===== src/rtl/reset_sequencer_pkg.sv =====
// -----------------------------------------------------------------------------
// reset_seq_pkg
// Shared definitions for the reset sequencer:
//   - seq_state_e : sequencer FSM states
//   - MAX_STAGES  : upper bound on the number of sequenced domains
//   - IDX_W       : width of a stage index (wide enough for MAX_STAGES)
//   - clog2/max_int : constant helpers used to size the shared timer
// -----------------------------------------------------------------------------
package reset_seq_pkg;

   localparam int MAX_STAGES = 8;
   localparam int IDX_W      = 3;

   typedef enum logic [1:0] {
      S_HOLD  = 2'd0,
      S_WAIT  = 2'd1,
      S_RUN   = 2'd2,
      S_FAULT = 2'd3
   } seq_state_e;

   // Smallest r with 2**r >= value.
   function automatic int clog2(input int value);
      int r;
      r = 0;
      while ((1 << r) < value) begin
         r = r + 1;
      end
      return r;
   endfunction

   function automatic int max_int(input int a, input int b);
      return (a > b) ? a : b;
   endfunction

endpackage


===== src/rtl/reset_sequencer_if.sv =====
// -----------------------------------------------------------------------------
// reset_sequencer_if
// Groups the per-domain reset/acknowledge lines and the status outputs of the
// reset sequencer.
//   softResetReq : request to re-run the sequence (into the sequencer)
//   stageReady   : per-domain "out of reset and operational" (into sequencer)
//   domainReset  : per-domain active-high reset (out of sequencer)
//   sysReady     : all domains released and ready
//   busy         : sequence in progress
//   fault        : sticky error flag
//   faultStage   : index of the stage that caused the fault
// master = the sequencer, slave = the domains / system side.
// -----------------------------------------------------------------------------
interface reset_sequencer_if #(
   parameter int NUM_STAGES = 4
);
   logic                  softResetReq;
   logic [NUM_STAGES-1:0] stageReady;
   logic [NUM_STAGES-1:0] domainReset;
   logic                  sysReady;
   logic                  busy;
   logic                  fault;
   logic [2:0]            faultStage;

   modport master (
      input  softResetReq,
      input  stageReady,
      output domainReset,
      output sysReady,
      output busy,
      output fault,
      output faultStage
   );

   modport slave (
      output softResetReq,
      output stageReady,
      input  domainReset,
      input  sysReady,
      input  busy,
      input  fault,
      input  faultStage
   );
endinterface


===== src/rtl/reset_sequencer_rs_timer.sv =====
// -----------------------------------------------------------------------------
// rs_timer
// Up-counter shared by the hold and the ready-timeout checks.
//   clock, reset : system clock, synchronous active-high reset
//   clr          : synchronous clear (wins over en)
//   en           : count enable
//   limit        : runtime terminal count
//   match        : count == limit
// The counter stops at limit, so it can never wrap even if the controller
// keeps enabling it.
// -----------------------------------------------------------------------------
module rs_timer #(
   parameter int W = 8
) (
   input  logic         clock,
   input  logic         reset,
   input  logic         clr,
   input  logic         en,
   input  logic [W-1:0] limit,
   output logic         match
);

   logic [W-1:0] count_q;
   logic [W-1:0] count_d;

   assign match = (count_q == limit);

   always_comb begin
      count_d = count_q;
      if (clr) begin
         count_d = '0;
      end else if (en && !match) begin
         count_d = count_q + W'(1);
      end
   end

   always_ff @(posedge clock) begin
      if (reset) begin
         count_q <= '0;
      end else begin
         count_q <= count_d;
      end
   end

endmodule


===== src/rtl/reset_sequencer.sv =====
// -----------------------------------------------------------------------------
// reset_sequencer
// Takes the system reset and releases NUM_STAGES downstream domain resets one
// at a time: all domains are held for HOLD_CYCLES, then stage 0 is released,
// and each further stage is released only after the previous one reports
// ready. A stage that does not come up within TIMEOUT_CYCLES, or a ready line
// that drops once the system is running, puts every domain back in reset and
// raises a sticky fault until reset or softResetReq.
//   clock, reset : system clock, synchronous active-high reset
//   bus (master) : softResetReq/stageReady in; domainReset, sysReady, busy,
//                  fault, faultStage out (all registered)
// -----------------------------------------------------------------------------
module reset_sequencer
   import reset_seq_pkg::*;
#(
   parameter int NUM_STAGES     = 4,
   parameter int HOLD_CYCLES    = 3,
   parameter int TIMEOUT_CYCLES = 255
) (
   input  logic              clock,
   input  logic              reset,
   reset_sequencer_if.master bus
);

   localparam int CNT_W = clog2(max_int(HOLD_CYCLES, TIMEOUT_CYCLES) + 1);
   localparam logic [CNT_W-1:0] HOLD_LIM = CNT_W'(HOLD_CYCLES - 1);
   localparam logic [CNT_W-1:0] TMO_LIM  = CNT_W'(TIMEOUT_CYCLES - 1);
   localparam logic [IDX_W-1:0] LAST_IDX = IDX_W'(NUM_STAGES - 1);

   seq_state_e            state_q, state_d;
   logic [IDX_W-1:0]      stage_q, stage_d;
   logic [NUM_STAGES-1:0] domain_reset_q, domain_reset_d;
   logic                  sys_ready_q, sys_ready_d;
   logic                  busy_q, busy_d;
   logic                  fault_q, fault_d;
   logic [IDX_W-1:0]      fault_stage_q, fault_stage_d;

   logic                  tmr_clr;
   logic                  tmr_en;
   logic                  tmr_match;
   logic [CNT_W-1:0]      tmr_limit;

   logic [NUM_STAGES-1:0] cur_sel;     // ready bit of the current stage only
   logic [NUM_STAGES-1:0] next_rel;    // one-hot of the stage released next
   logic                  cur_ready;
   logic [IDX_W-1:0]      low_zero;    // lowest-index stage not ready

   // Decode the current stage index against each domain so that readiness
   // of stages other than the current one never reaches the FSM.
   for (genvar gi = 0; gi < NUM_STAGES; gi++) begin : g_stage
      assign cur_sel[gi]  = (stage_q == IDX_W'(gi)) & bus.stageReady[gi];
      assign next_rel[gi] = ((stage_q + IDX_W'(1)) == IDX_W'(gi));
   end

   assign cur_ready = |cur_sel;

   always_comb begin
      low_zero = '0;
      for (int i = NUM_STAGES - 1; i >= 0; i--) begin
         if (!bus.stageReady[i]) begin
            low_zero = IDX_W'(i);
         end
      end
   end

   rs_timer #(
      .W (CNT_W)
   ) u_timer (
      .clock (clock),
      .reset (reset),
      .clr   (tmr_clr),
      .en    (tmr_en),
      .limit (tmr_limit),
      .match (tmr_match)
   );

   always_comb begin
      state_d        = state_q;
      stage_d        = stage_q;
      domain_reset_d = domain_reset_q;
      sys_ready_d    = sys_ready_q;
      busy_d         = busy_q;
      fault_d        = fault_q;
      fault_stage_d  = fault_stage_q;
      tmr_clr        = 1'b0;
      tmr_en         = 1'b0;
      tmr_limit      = (state_q == S_HOLD) ? HOLD_LIM : TMO_LIM;

      if (bus.softResetReq) begin
         state_d        = S_HOLD;
         stage_d        = '0;
         domain_reset_d = '1;
         sys_ready_d    = 1'b0;
         busy_d         = 1'b1;
         fault_d        = 1'b0;
         fault_stage_d  = '0;
         tmr_clr        = 1'b1;
      end else begin
         case (state_q)
            S_HOLD: begin
               if (tmr_match) begin
                  domain_reset_d[0] = 1'b0;
                  state_d           = S_WAIT;
                  tmr_clr           = 1'b1;
               end else begin
                  tmr_en = 1'b1;
               end
            end
            S_WAIT: begin
               // Ready is tested before the timeout so a late ack still wins.
               if (cur_ready) begin
                  if (stage_q == LAST_IDX) begin
                     state_d     = S_RUN;
                     sys_ready_d = 1'b1;
                     busy_d      = 1'b0;
                  end else begin
                     stage_d        = stage_q + IDX_W'(1);
                     domain_reset_d = domain_reset_q & ~next_rel;
                  end
                  tmr_clr = 1'b1;
               end else if (tmr_match) begin
                  state_d        = S_FAULT;
                  fault_d        = 1'b1;
                  fault_stage_d  = stage_q;
                  domain_reset_d = '1;
                  busy_d         = 1'b0;
                  tmr_clr        = 1'b1;
               end else begin
                  tmr_en = 1'b1;
               end
            end
            S_RUN: begin
               if (!(&bus.stageReady)) begin
                  state_d        = S_FAULT;
                  fault_d        = 1'b1;
                  fault_stage_d  = low_zero;
                  sys_ready_d    = 1'b0;
                  domain_reset_d = '1;
                  tmr_clr        = 1'b1;
               end
            end
            S_FAULT: begin
               // Terminal until reset or softResetReq.
            end
            default: begin
               state_d = S_FAULT;
            end
         endcase
      end
   end

   always_ff @(posedge clock) begin
      if (reset) begin
         state_q        <= S_HOLD;
         stage_q        <= '0;
         domain_reset_q <= '1;
         sys_ready_q    <= 1'b0;
         busy_q         <= 1'b1;
         fault_q        <= 1'b0;
         fault_stage_q  <= '0;
      end else begin
         state_q        <= state_d;
         stage_q        <= stage_d;
         domain_reset_q <= domain_reset_d;
         sys_ready_q    <= sys_ready_d;
         busy_q         <= busy_d;
         fault_q        <= fault_d;
         fault_stage_q  <= fault_stage_d;
      end
   end

   assign bus.domainReset = domain_reset_q;
   assign bus.sysReady    = sys_ready_q;
   assign bus.busy        = busy_q;
   assign bus.fault       = fault_q;
   assign bus.faultStage  = fault_stage_q;

endmodule


===== src/flat_wrapper.sv =====
// flat-port wrapper written by rule: the top's interface ports become plain ports
module reset_sequencer_flat import reset_seq_pkg::*;
#(
   parameter int NUM_STAGES     = 4,
   parameter int HOLD_CYCLES    = 3,
   parameter int TIMEOUT_CYCLES = 255
)
  (clock, reset, bus_softResetReq, bus_stageReady, bus_domainReset, bus_sysReady, bus_busy, bus_fault, bus_faultStage);
  reset_sequencer_if #(.NUM_STAGES(NUM_STAGES)) bus_i ();
  input  logic clock;
  input  logic reset;
  input wire logic [$bits(bus_i.softResetReq)-1:0] bus_softResetReq;
  input wire logic [$bits(bus_i.stageReady)-1:0] bus_stageReady;
  output wire logic [$bits(bus_i.domainReset)-1:0] bus_domainReset;
  output wire logic [$bits(bus_i.sysReady)-1:0] bus_sysReady;
  output wire logic [$bits(bus_i.busy)-1:0] bus_busy;
  output wire logic [$bits(bus_i.fault)-1:0] bus_fault;
  output wire logic [$bits(bus_i.faultStage)-1:0] bus_faultStage;
  assign bus_i.softResetReq = bus_softResetReq;
  assign bus_i.stageReady = bus_stageReady;
  assign bus_domainReset = bus_i.domainReset;
  assign bus_sysReady = bus_i.sysReady;
  assign bus_busy = bus_i.busy;
  assign bus_fault = bus_i.fault;
  assign bus_faultStage = bus_i.faultStage;
  reset_sequencer #(.NUM_STAGES(NUM_STAGES), .HOLD_CYCLES(HOLD_CYCLES), .TIMEOUT_CYCLES(TIMEOUT_CYCLES)) u_core (.clock(clock), .reset(reset), .bus(bus_i));
endmodule

===== config.mk =====
export PLATFORM = asap7
export DESIGN_NAME = reset_sequencer_flat
export DESIGN_NICKNAME = d
export VERILOG_FILES = /design/src/rtl/reset_sequencer_pkg.sv /design/src/rtl/reset_sequencer_if.sv /design/src/rtl/reset_sequencer_rs_timer.sv /design/src/rtl/reset_sequencer.sv /design/src/flat_wrapper.sv
export SDC_FILE = /design/constraint.sdc
export NUM_CORES = 1
export LEC_CHECK = 0
export ABC_CLOCK_PERIOD_IN_PS = 590
export BUFFER_PORTS_ARGS = -buffer_cell BUFx3_ASAP7_75t_R
export CORE_AREA = 1.2 1.2 7.8 6.7
export CORNER = WC
export CTS_BUF_LIST = BUFx2_ASAP7_75t_R
export CTS_CLUSTER_SIZE = 25
export DETAILED_ROUTE_END_ITERATION = 6
export DIE_AREA = 0 0 9 7.9
export PLACE_DENSITY_LB_ADDON = 0.05
export SLEW_MARGIN = 20
export SYNTH_ARGS = -nofsm -noshare
export SYNTH_HDL_FRONTEND = slang
export SYNTH_SLANG_ARGS = --single-unit

===== constraint.sdc =====
# times in ps, capacitances in fF
create_clock -name clock -period 590 [get_ports clock]
set_input_delay 59 -clock clock [delete_from_list [all_inputs] [get_ports clock]]
set_output_delay 59 -clock clock [all_outputs]
set_load 5 [all_outputs]

==> results by group, run 1 <==
Timing
  – Max Clock Skew: 6.349 ps
  – Unrepaired setup endpoints after global routing: no
  – Max frequency: 1961 MHz
  – Max Transition Viols Final: 0
  – Final Cycle Share: around 86%
  – Slew HR: 61.71%
  – Post-route setup TNS: 0 ps
  – Crit path time final: ~510 ps
  – Final setup violation count: 0
  – Least-Margin Pin Slew: 122.5 ps
  – Final Hold Fails: 0

Floorplan
  – Core region area: 33.52 sq um
  – Starting Density: 59.77%
  – Die area: 71.10 sq um
  – Site Rows: 19
  – Chip height: 7.900 um
  – Ports: 17
  – Die Wd: 9 um

Layout
  – Post-layout net count: 182
  – Area grow syn2layout: 10.12%
  – Final core utilization: 65.81%
  – Antenna Cells: 0
  – Register area: about 6.7 sq um
  – Layout filler cell count: 189
  – Non-Filler Instances: 212
  – Commonest non-fill, non-tap cells in the layout: INVx1, DFFHQNx1, BUFx3
  – Proportion of layout cells with a drive suffix above 1: roughly 34%
  – Area of the multi-input gates: 11.55 sq um

Clock network
  – Reg clk slew, reported paths: 56 ps
  – Post-cts resize count: 0
  – Max Root-Sink Buffers: 2
  – CTS Buf Count: 3
  – Htree depth: 1
  – Post-CTS Setup Bufs: 0
  – # clock sinks: 23
  – Clock Latency Late Sink: approximately 70 ps
  – Clock root buffer: BUFx2
  – CTS tree: done
  – Hold-fix buffers, CTS: 0

Placed design
  – Placed cells: between 200 and 250
  – Port Buffers: 16
  – Routability congestion estimate: about 0.53
  – Final HPWL DP: 271.8 um

Worst hold path
  – Hold WC Path Type: in -> reg

Yosys
  – Yosys top cell area share: 33.48%
  – Post-synthesis cell type count: 30
  – Ys flop type: DFFHQNx1
  – Sequential cell area fraction in the yosys report: between 30% and 40%
  – Synth warn: 1
  – Register bit total from synthesis: 23
  – Synth Instances: 162
  – Top post-synthesis cells by area: DFFHQNx1, NAND2x1, OA21x2, INVx1, OA211x2
  – Async S/R FF share, synth: 0%
  – Syn Nets: about 170
  – Post-synthesis cell area: around 20 sq um
  – Area leader, netlist: DFFHQNx1
  – Synth Area per Inst: between 0.1 and 0.15 sq um

Pwr
  – Pwr dens: 2595 nW/um^2
  – Leak: 294.0 nW
  – Max IR drop VDD: 1131 uV

Status
  – Result of the run: finished, final reports clean

Worst setup path
  – CP top delay family: simple AND/OR/NAND/NOR gates
  – Worst path arrival time: 582 ps
  – Worst path bufs/invs: 0
  – CP Max Fanout: 8
  – Critical Path RT: 662 ps
  – Critical Path Slowest Stage Cell: DFFHQNx1
  – Most used cell, CP: OA211x2
  – CP Cell Sequence: OR4x2 > OR5x1 > OA21x2 > AND2x4 > OA211x2 > OA211x2
  – Worst Setup Start Kind: register
  – Setup Crit Path Kind: reg -> reg
  – Crit. End Element: register
  – Crit-path max cell delay: between 100 and 150 ps

Job
  – Max Cap Viol: 0

Route
  – Remaining antenna violation count after routing: 0
  – Routed wire length per instance: 1.585 um
  – Residual DRC: 0
  – Vias: 1417
  – Initial DRC count: 36
  – DR vias/cell: 6.684
  – Final wirelength: 336 um
  – Pre-antenna DRT Iters: 2

Global route
  – Largest net degree at the start of global routing: 13
  – Grt total ovfl: 0
  – First-pass GRT wire length: 570 um
  – Tot GR Track Use: 6.214%
  – Vias in the first global route: 1282
tightest hold or removal path: stages:
cell and delay [ps]:
BUFx3 19, OR2x2 38, AOI21x1 16
path summary, 6_finish.rpt:
path	from	to	slack [ps]	cells past startpoint
max	u_core.u_timer.count_q[1]	u_core.u_timer.count_q[4]	80	6
max reg2reg	u_core.u_timer.count_q[1]	u_core.u_timer.count_q[4]	80	6
min	reset	u_core.stage_q[1]	32	3
min reg2reg	u_core.bus.busy	u_core.bus.busy	77	1
power breakdown:
part / leakage (nW) / switching [mW] / internal (mW)
Combinational: 228 / 0.00271 / 0.00214
Clock: 3.77 / 0.0103 / 0.00539
Sequential: 62.0 / 0.000138 / 0.0362
Total: 294 / 0.0132 / 0.0438
cells in the mapped netlist (2+ instances only):
library cell  count
AND2x2            9
AND3x1            9
AND4x1            5
AO211x2           2
AO21x1            7
AO31x2            2
AOI211x1          2
AOI21x1           6
BUFx2             5
BUFx6f            2
DFFHQNx1         23
INVx1            23
NAND2x1          12
NOR2x1            8
OA211x2           8
OA21x2           10
OAI21x1           4
OR3x1             9
OR4x1             3
OR5x1             2
XNOR2x2           2
final cells by class:
type	count	area share (%)
inverter	23	4.560
timing repair buffer	16	6.345
clock buffer	4	1.322
tap	38	5.023
multi-input combinational	108	52.35
sequential	23	30.40
metal layers:
metal / track usage (%) / wire (um)
M2: 15.67 / 145
M3: 10.34 / 140
M4: 2.356 / 34
M5: 2.197 / 16
M6: 0 / 0
M7: 0 / 0
metrics by stage:
stage | total power [mW] | hold WS [ps] | worst slack [ps] | area (sq um)
floorplan | 0.04176 | 74.66 | 70.85 | 20.03
global placement | 0.04299 | 76.75 | 96.28 | 21.77
detailed placement | 0.04305 | 78.00 | 89.28 | 21.77
CTS | 0.05758 | 31.54 | 83.04 | 22.06
global route | 0.05874 | 31.20 | 69.14 | 22.06
finish | 0.05723 | 32.40 | 80.03 | 22.06
state kept, by name (all words and copies together), names as in the netlist:
register and count:
u_core.stage_q 3, u_core.state_q 2, u_core.bus.faultStage 3, u_core.u_timer.count_q 8, u_core.bus.fault 1, u_core.bus.domainReset 4, u_core.bus.sysReady 1, u_core.bus.busy 1
cells by family after synthesis:
family,Yosys count,share of synthesized area [%]
buffers and inverters,31,8.879
AOI/OAI and AO/OA,42,26.13
xor gates and xnor gates,2,1.601
DFF,23,33.48
and+or+nand+nor,64,29.91
Power figures use the tool's default switching activity.
==> inputs of run 2 (changes only) <==
--- a/config.mk
+++ b/config.mk
@@ -6,13 +6,13 @@
 export NUM_CORES = 1
 export LEC_CHECK = 0
 export ABC_CLOCK_PERIOD_IN_PS = 590
-export BUFFER_PORTS_ARGS = -buffer_cell BUFx3_ASAP7_75t_R
-export CORE_AREA = 1.2 1.2 7.8 6.7
+export CORE_AREA = 1.2 1.2 7.6 6.6
 export CORNER = WC
 export CTS_BUF_LIST = BUFx2_ASAP7_75t_R
 export CTS_CLUSTER_SIZE = 25
 export DETAILED_ROUTE_END_ITERATION = 6
-export DIE_AREA = 0 0 9 7.9
+export DIE_AREA = 0 0 8.8 7.8
+export DONT_BUFFER_PORTS = 1
 export PLACE_DENSITY_LB_ADDON = 0.05
 export SLEW_MARGIN = 20
 export SYNTH_ARGS = -nofsm -noshare
==> results by group, run 2 (synthesized netlist as in run 1, its figures left out) <==
Pwr
  – Pwr dens: 2677 nW/um^2
  – Max IR drop VDD: 968.4 uV
  – Leak: 258.6 nW

Route
  – Residual DRC: 0
  – M4 routed WL: 39 um
  – M2 Wirelength: 147 um
  – Vias: 1355
  – Pre-antenna DRT Iters: 3
  – Final wirelength: 328 um
  – DR WL M3: 135 um
  – Routed wire length per instance: 1.665 um
  – Initial DRC count: 37
  – DR vias/cell: ~7
  – Max layer used: M5
  – Remaining antenna violation count after routing: 0

Global route
  – Largest net degree at the start of global routing: 14
  – First-pass GRT wire length: 539 um
  – Tot GR Track Use: 6.134%
  – Grt total ovfl: 0
  – Vias in the first global route: around 1200

Layout
  – Max FFs per register: 8
  – Post-layout net count: ~170
  – Proportion of layout cells with a drive suffix above 1: roughly 28%
  – Area of the multi-input gates: 11.55 sq um
  – Biggest register: u_core.u_timer.count_q
  – Final core utilization: 63.92%
  – Commonest non-fill, non-tap cells in the layout: INVx1, DFFHQNx1, NAND2x1
  – Antenna Cells: 0
  – Layout filler cell count: 173
  – Area grow syn2layout: 3.420%
  – Register area: 6.707 sq um

Worst setup path
  – Worst Setup Start Kind: register
  – Critical Path Slowest Stage Cell: DFFHQNx1
  – CP Max Fanout: 8
  – Worst path bufs/invs: 0
  – CP top delay family: simple AND/OR/NAND/NOR gates
  – Crit-path max cell delay: 118 ps
  – CP Cell Sequence: OR4x2 > OR5x1 > OA21x2 > AND2x4 > OA211x2 > OA211x2
  – Worst path arrival time: between 500 and 600 ps
  – Most used cell, CP: OA211x2
  – Setup Crit Path Kind: reg -> reg
  – Critical Path RT: 669 ps
  – Crit. End Element: register

Job
  – Max Cap Viol: 0

Timing
  – Crit path time final: around 510 ps
  – Final setup violation count: 0
  – Max Clock Skew: approximately 7.1 ps
  – Final Hold Fails: 0
  – Unrepaired setup endpoints after global routing: no
  – Slew HR: between 60% and 70%
  – Max frequency: just under 2000 MHz
  – Max Transition Viols Final: 0
  – Hold WS: 7.835 ps
  – Final setup margin: 83.61 ps
  – Least-Margin Pin Slew: between 100 and 150 ps
  – Post-route setup TNS: 0 ps
  – Final Cycle Share: 85.83%

Clock network
  – Post-CTS Setup Bufs: 0
  – Clock Latency Late Sink: about 72 ps
  – CTS tree: done
  – Clock root buffer: BUFx2
  – Post-cts resize count: 0
  – CTS Buf Count: 3
  – Hold-fix buffers, CTS: 0
  – Htree depth: 1
  – Reg clk slew, reported paths: 60 ps
  – Max Root-Sink Buffers: 2
  – # clock sinks: 23

Worst hold path
  – Hold WC Path Type: in -> reg

Floorplan
  – Starting Density: 61.81%
  – Chip height: 7.800 um
  – Ports: 17
  – Core region area: 32.41 sq um
  – Die Wd: roughly 8.8 um
  – Die area: between 60 and 70 sq um
  – Site Rows: 19

Placed design
  – Final HPWL DP: 265.3 um
  – Pre-CTS setup slack: 88.10 ps
  – Routability congestion estimate: approximately 0.53
  – Port Buffers: 0

Status
  – Result of the run: finished, final reports clean
-- run 2: report_power, final --
| part | total (mW) | internal (mW) | switching (mW) |
|---|---|---|---|
| registers | 0.0364 | 0.0362 | 0.000132 |
| clock network | 0.0152 | 0.00449 | 0.0107 |
| logic | 0.00380 | 0.00153 | 0.00208 |
| total | 0.0555 | 0.0423 | 0.0130 |
-- run 2: through the flow --
stage          cell area (sq um)  cells  total power [mW]
3_5_place_dp               20.44    193           0.04178
6_report                   20.72    197           0.05547
5_1_grt                    20.72    197           0.05704
4_1_cts                    20.72    197           0.05593
2_1_floorplan              20.03    162           0.04176
3_3_place_gp               20.44    193           0.04175
-- run 2: cell type report --
class / instances / area share, %
inverter: 23 / 4.856
multi-input combinational: 108 / 55.74
clock buffer: 3 / 1.056
tap: 38 / 5.348
timing repair buffer: 1 / 0.3519
clock inverter: 1 / 0.2815
sequential: 23 / 32.37
-- run 2: metal layers --
layer	track usage [%]	vias up
M3	10.06	87
M5	1.036	0
M2	16.23	706
M4	2.672	7
M7	0	-
M6	0	0
M1	-	555
-- run 2: final timing paths --
check / startpoint / endpoint / slack [ps] / cells past startpoint
worst max-delay path: u_core.u_timer.count_q[1] / u_core.u_timer.count_q[4] / 84 / 6
worst min-delay path: bus_softResetReq / u_core.stage_q[1] / 8 / 2
worst max register to register: u_core.u_timer.count_q[1] / u_core.u_timer.count_q[4] / 84 / 6
worst min register to register: u_core.bus.busy / u_core.bus.busy / 77 / 1
-- run 2: worst reg2reg max path, stage by stage, from the launching register on --
cell,delay (ps)
DFFHQNx1,118
OR4x2,91
OR5x1,87
OA21x2,49
AND2x4,38
OA211x2,64
OA211x2,66
==> inputs of run 3 (changes only) <==
--- a/config.mk
+++ b/config.mk
@@ -5,13 +5,14 @@
 export SDC_FILE = /design/constraint.sdc
 export NUM_CORES = 1
 export LEC_CHECK = 0
+export ABC_AREA = 1
 export ABC_CLOCK_PERIOD_IN_PS = 590
-export CORE_AREA = 1.2 1.2 7.6 6.6
+export CORE_AREA = 1.2 1.2 8.3 7.1
 export CORNER = WC
 export CTS_BUF_LIST = BUFx2_ASAP7_75t_R
 export CTS_CLUSTER_SIZE = 25
 export DETAILED_ROUTE_END_ITERATION = 6
-export DIE_AREA = 0 0 8.8 7.8
+export DIE_AREA = 0 0 9.5 8.3
 export DONT_BUFFER_PORTS = 1
 export PLACE_DENSITY_LB_ADDON = 0.05
 export SLEW_MARGIN = 20
==> results by group, run 3 <==
Placed design
  – Placed cells: between 200 and 250
  – Routability congestion estimate: 0.5452
  – Port Buffers: 0
  – Final HPWL DP: 317.7 um
  – Pre-CTS setup slack: 114.8 ps

Timing
  – Max Clock Skew: roughly 9.2 ps
  – Slew HR: 46.59%
  – Hold WS: 18.30 ps
  – Final setup margin: 106.8 ps
  – Final setup violation count: 0
  – Final Hold Fails: 0
  – Max frequency: around 2100 MHz
  – Final Cycle Share: 81.91%
  – Max Transition Viols Final: 0
  – Post-route setup TNS: 0 ps
  – Least-Margin Pin Slew: ~170 ps
  – Unrepaired setup endpoints after global routing: no
  – Crit path time final: 483.2 ps

Yosys
  – Adder-Cell Fraction of Synth Area: 0%
  – Post-synthesis compound-gate area fraction: 25.03%
  – Ys flop type: DFFHQNx1
  – Async S/R FF share, synth: 0%
  – Main combinational cell family by area after synthesis: simple AND/OR/NAND/NOR gates
  – Most frequent cells after synthesis: INVx1, NAND2x1, AOI21x1
  – Area leader, netlist: DFFHQNx1
  – Synth warn: 1
  – Sequential cell area fraction in the yosys report: 26.53%
  – Synth Instances: roughly 210
  – Simple-gate share of the synthesized area: 35.99%
  – Yosys top cell area share: 26.53%
  – Post-synthesis cell area: approximately 25 sq um
  – Top post-synthesis cells by area: DFFHQNx1, AOI21x1, NAND2x1, OAI21x1, NAND3x1
  – Syn Nets: ~220
  – Register bit total from synthesis: 23
  – Post-synthesis cell type count: 22
  – Synth Area per Inst: 0.1210 sq um
  – Post-synthesis xor/xnor area fraction: 4.441%

Clock network
  – Htree depth: 1
  – Max Root-Sink Buffers: 2
  – Clock Latency Late Sink: 75 ps
  – # clock sinks: 23
  – Post-cts resize count: 0
  – Clock root buffer: BUFx2
  – CTS Buf Count: 3
  – CTS tree: done
  – Reg clk slew, reported paths: 59 ps

Global route
  – First-pass GRT wire length: 657 um
  – Grt total ovfl: 0
  – Vias in the first global route: 1475
  – Largest net degree at the start of global routing: 14
  – Tot GR Track Use: roughly 6.4%

Layout
  – Commonest non-fill, non-tap cells in the layout: INVx1, NAND2x1, AOI21x1
  – Area grow syn2layout: 4.612%
  – Max FFs per register: 8
  – Non-Filler Instances: about 250
  – Biggest register: u_core.u_timer.count_q
  – Proportion of layout cells with a drive suffix above 1: 14.76%
  – Antenna Cells: 0
  – Final core utilization: between 60% and 70%
  – Post-layout net count: roughly 220
  – Layout filler cell count: 225

Floorplan
  – Die area: 78.85 sq um
  – Chip height: 8.300 um
  – Die Wd: 9.500 um
  – Site Rows: 21
  – Starting Density: 63.52%
  – Ports: 17
  – Core region area: 39.80 sq um

Status
  – Result of the run: finished, final reports clean

Worst setup path
  – Most used cell, CP: AOI21x1
  – CP top delay family: compound AO/OA/AOI/OAI gates
  – CP Cell Sequence: NAND2x2 > NAND2x1 > AOI21x1 > AOI21x1 > AOI21x1 > OAI21x1 > AOI21x1
  – Worst path arrival time: 538 ps
  – Setup Crit Path Kind: reg -> reg
  – Crit-path max cell delay: 127 ps
  – Worst path bufs/invs: 0
  – Worst Setup Start Kind: register
  – Critical Path Slowest Stage Cell: DFFHQNx1
  – Critical Path RT: 645 ps
  – CP Max Fanout: 8
  – Crit. End Element: register

Route
  – Residual DRC: 0
  – Final wirelength: 388 um
  – Remaining antenna violation count after routing: 0
  – Pre-antenna DRT Iters: 4
  – Initial DRC count: 9
  – Vias: 1624
  – DR vias/cell: about 6.4
  – Routed wire length per instance: 1.540 um

Worst hold path
  – Hold WC Path Type: in -> reg

Pwr
  – Max IR drop VDD: between 800 and 900 uV
  – Leak: 299.8 nW
  – Pwr dens: 2346 nW/um^2

Job
  – Max Cap Viol: 0
[run 3: what timing repair did]
item | CTS | global route
hold buffers | 1 | 0
setup buffers | 0 | 0
hold endpoints to repair | 8 | 0
[run 3: kinds of logic after synthesis]
kind of cell    after synthesis
compound gates               55
simple gates                 85
buf+inv                      39
xor+xnor                      7
flops                        23
[run 3: final timing paths]
check	slack, ps	from	to	cells past startpoint
min reg2reg	76	u_core.bus.domainReset[2]	u_core.bus.domainReset[2]	1
min	18	bus_softResetReq	u_core.bus.busy	2
max	107	u_core.state_q[0]	u_core.u_timer.count_q[2]	7
max reg2reg	107	u_core.state_q[0]	u_core.u_timer.count_q[2]	7
[run 3: layer usage]
layer  up-vias  GRT usage, %  wire [um]
M1         666             -          -
M3          74         11.12        164
M4          14         2.514         39
M7           -             0          0
M2         870         16.09        170
M6           0             0          0
M5           0         1.805         13
[run 3: per-stage QoR]
stage | cell area [sq um] | power, mW
after CTS | 26.45 | 0.06257
after detailed placement | 26.10 | 0.04739
after global placement | 26.10 | 0.04731
after floorplan | 25.28 | 0.04712
after global routing | 26.45 | 0.06392
final | 26.45 | 0.06204
[run 3: final cells by class]
cell class	count	area, sq um	area share, %
Inverter	35	1.618	6.119
Clock inverter	1	0.05832	0.2205
Tap cell	42	1.225	4.631
Clock buffer	3	0.2187	0.8269
Sequential cell	23	6.707	25.36
Multi-Input combinational cell	147	16.55	62.57
Timing Repair Buffer	1	0.07290	0.2756
[run 3: worst reg2reg max path: stages, from the launching register on]
cell      delay [ps]
DFFHQNx1         127
NAND2x2           66
NAND2x1           34
AOI21x1           33
AOI21x1           61
AOI21x1           88
OAI21x1           37
AOI21x1           20
[run 3: power breakdown]
part / internal [mW] / switching (mW) / leakage [nW]
sequential: 0.0365 / 0.000350 / 61.9
clock: 0.00449 / 0.0114 / 3.54
combinational: 0.00250 / 0.00654 / 234
total: 0.0435 / 0.0182 / 300
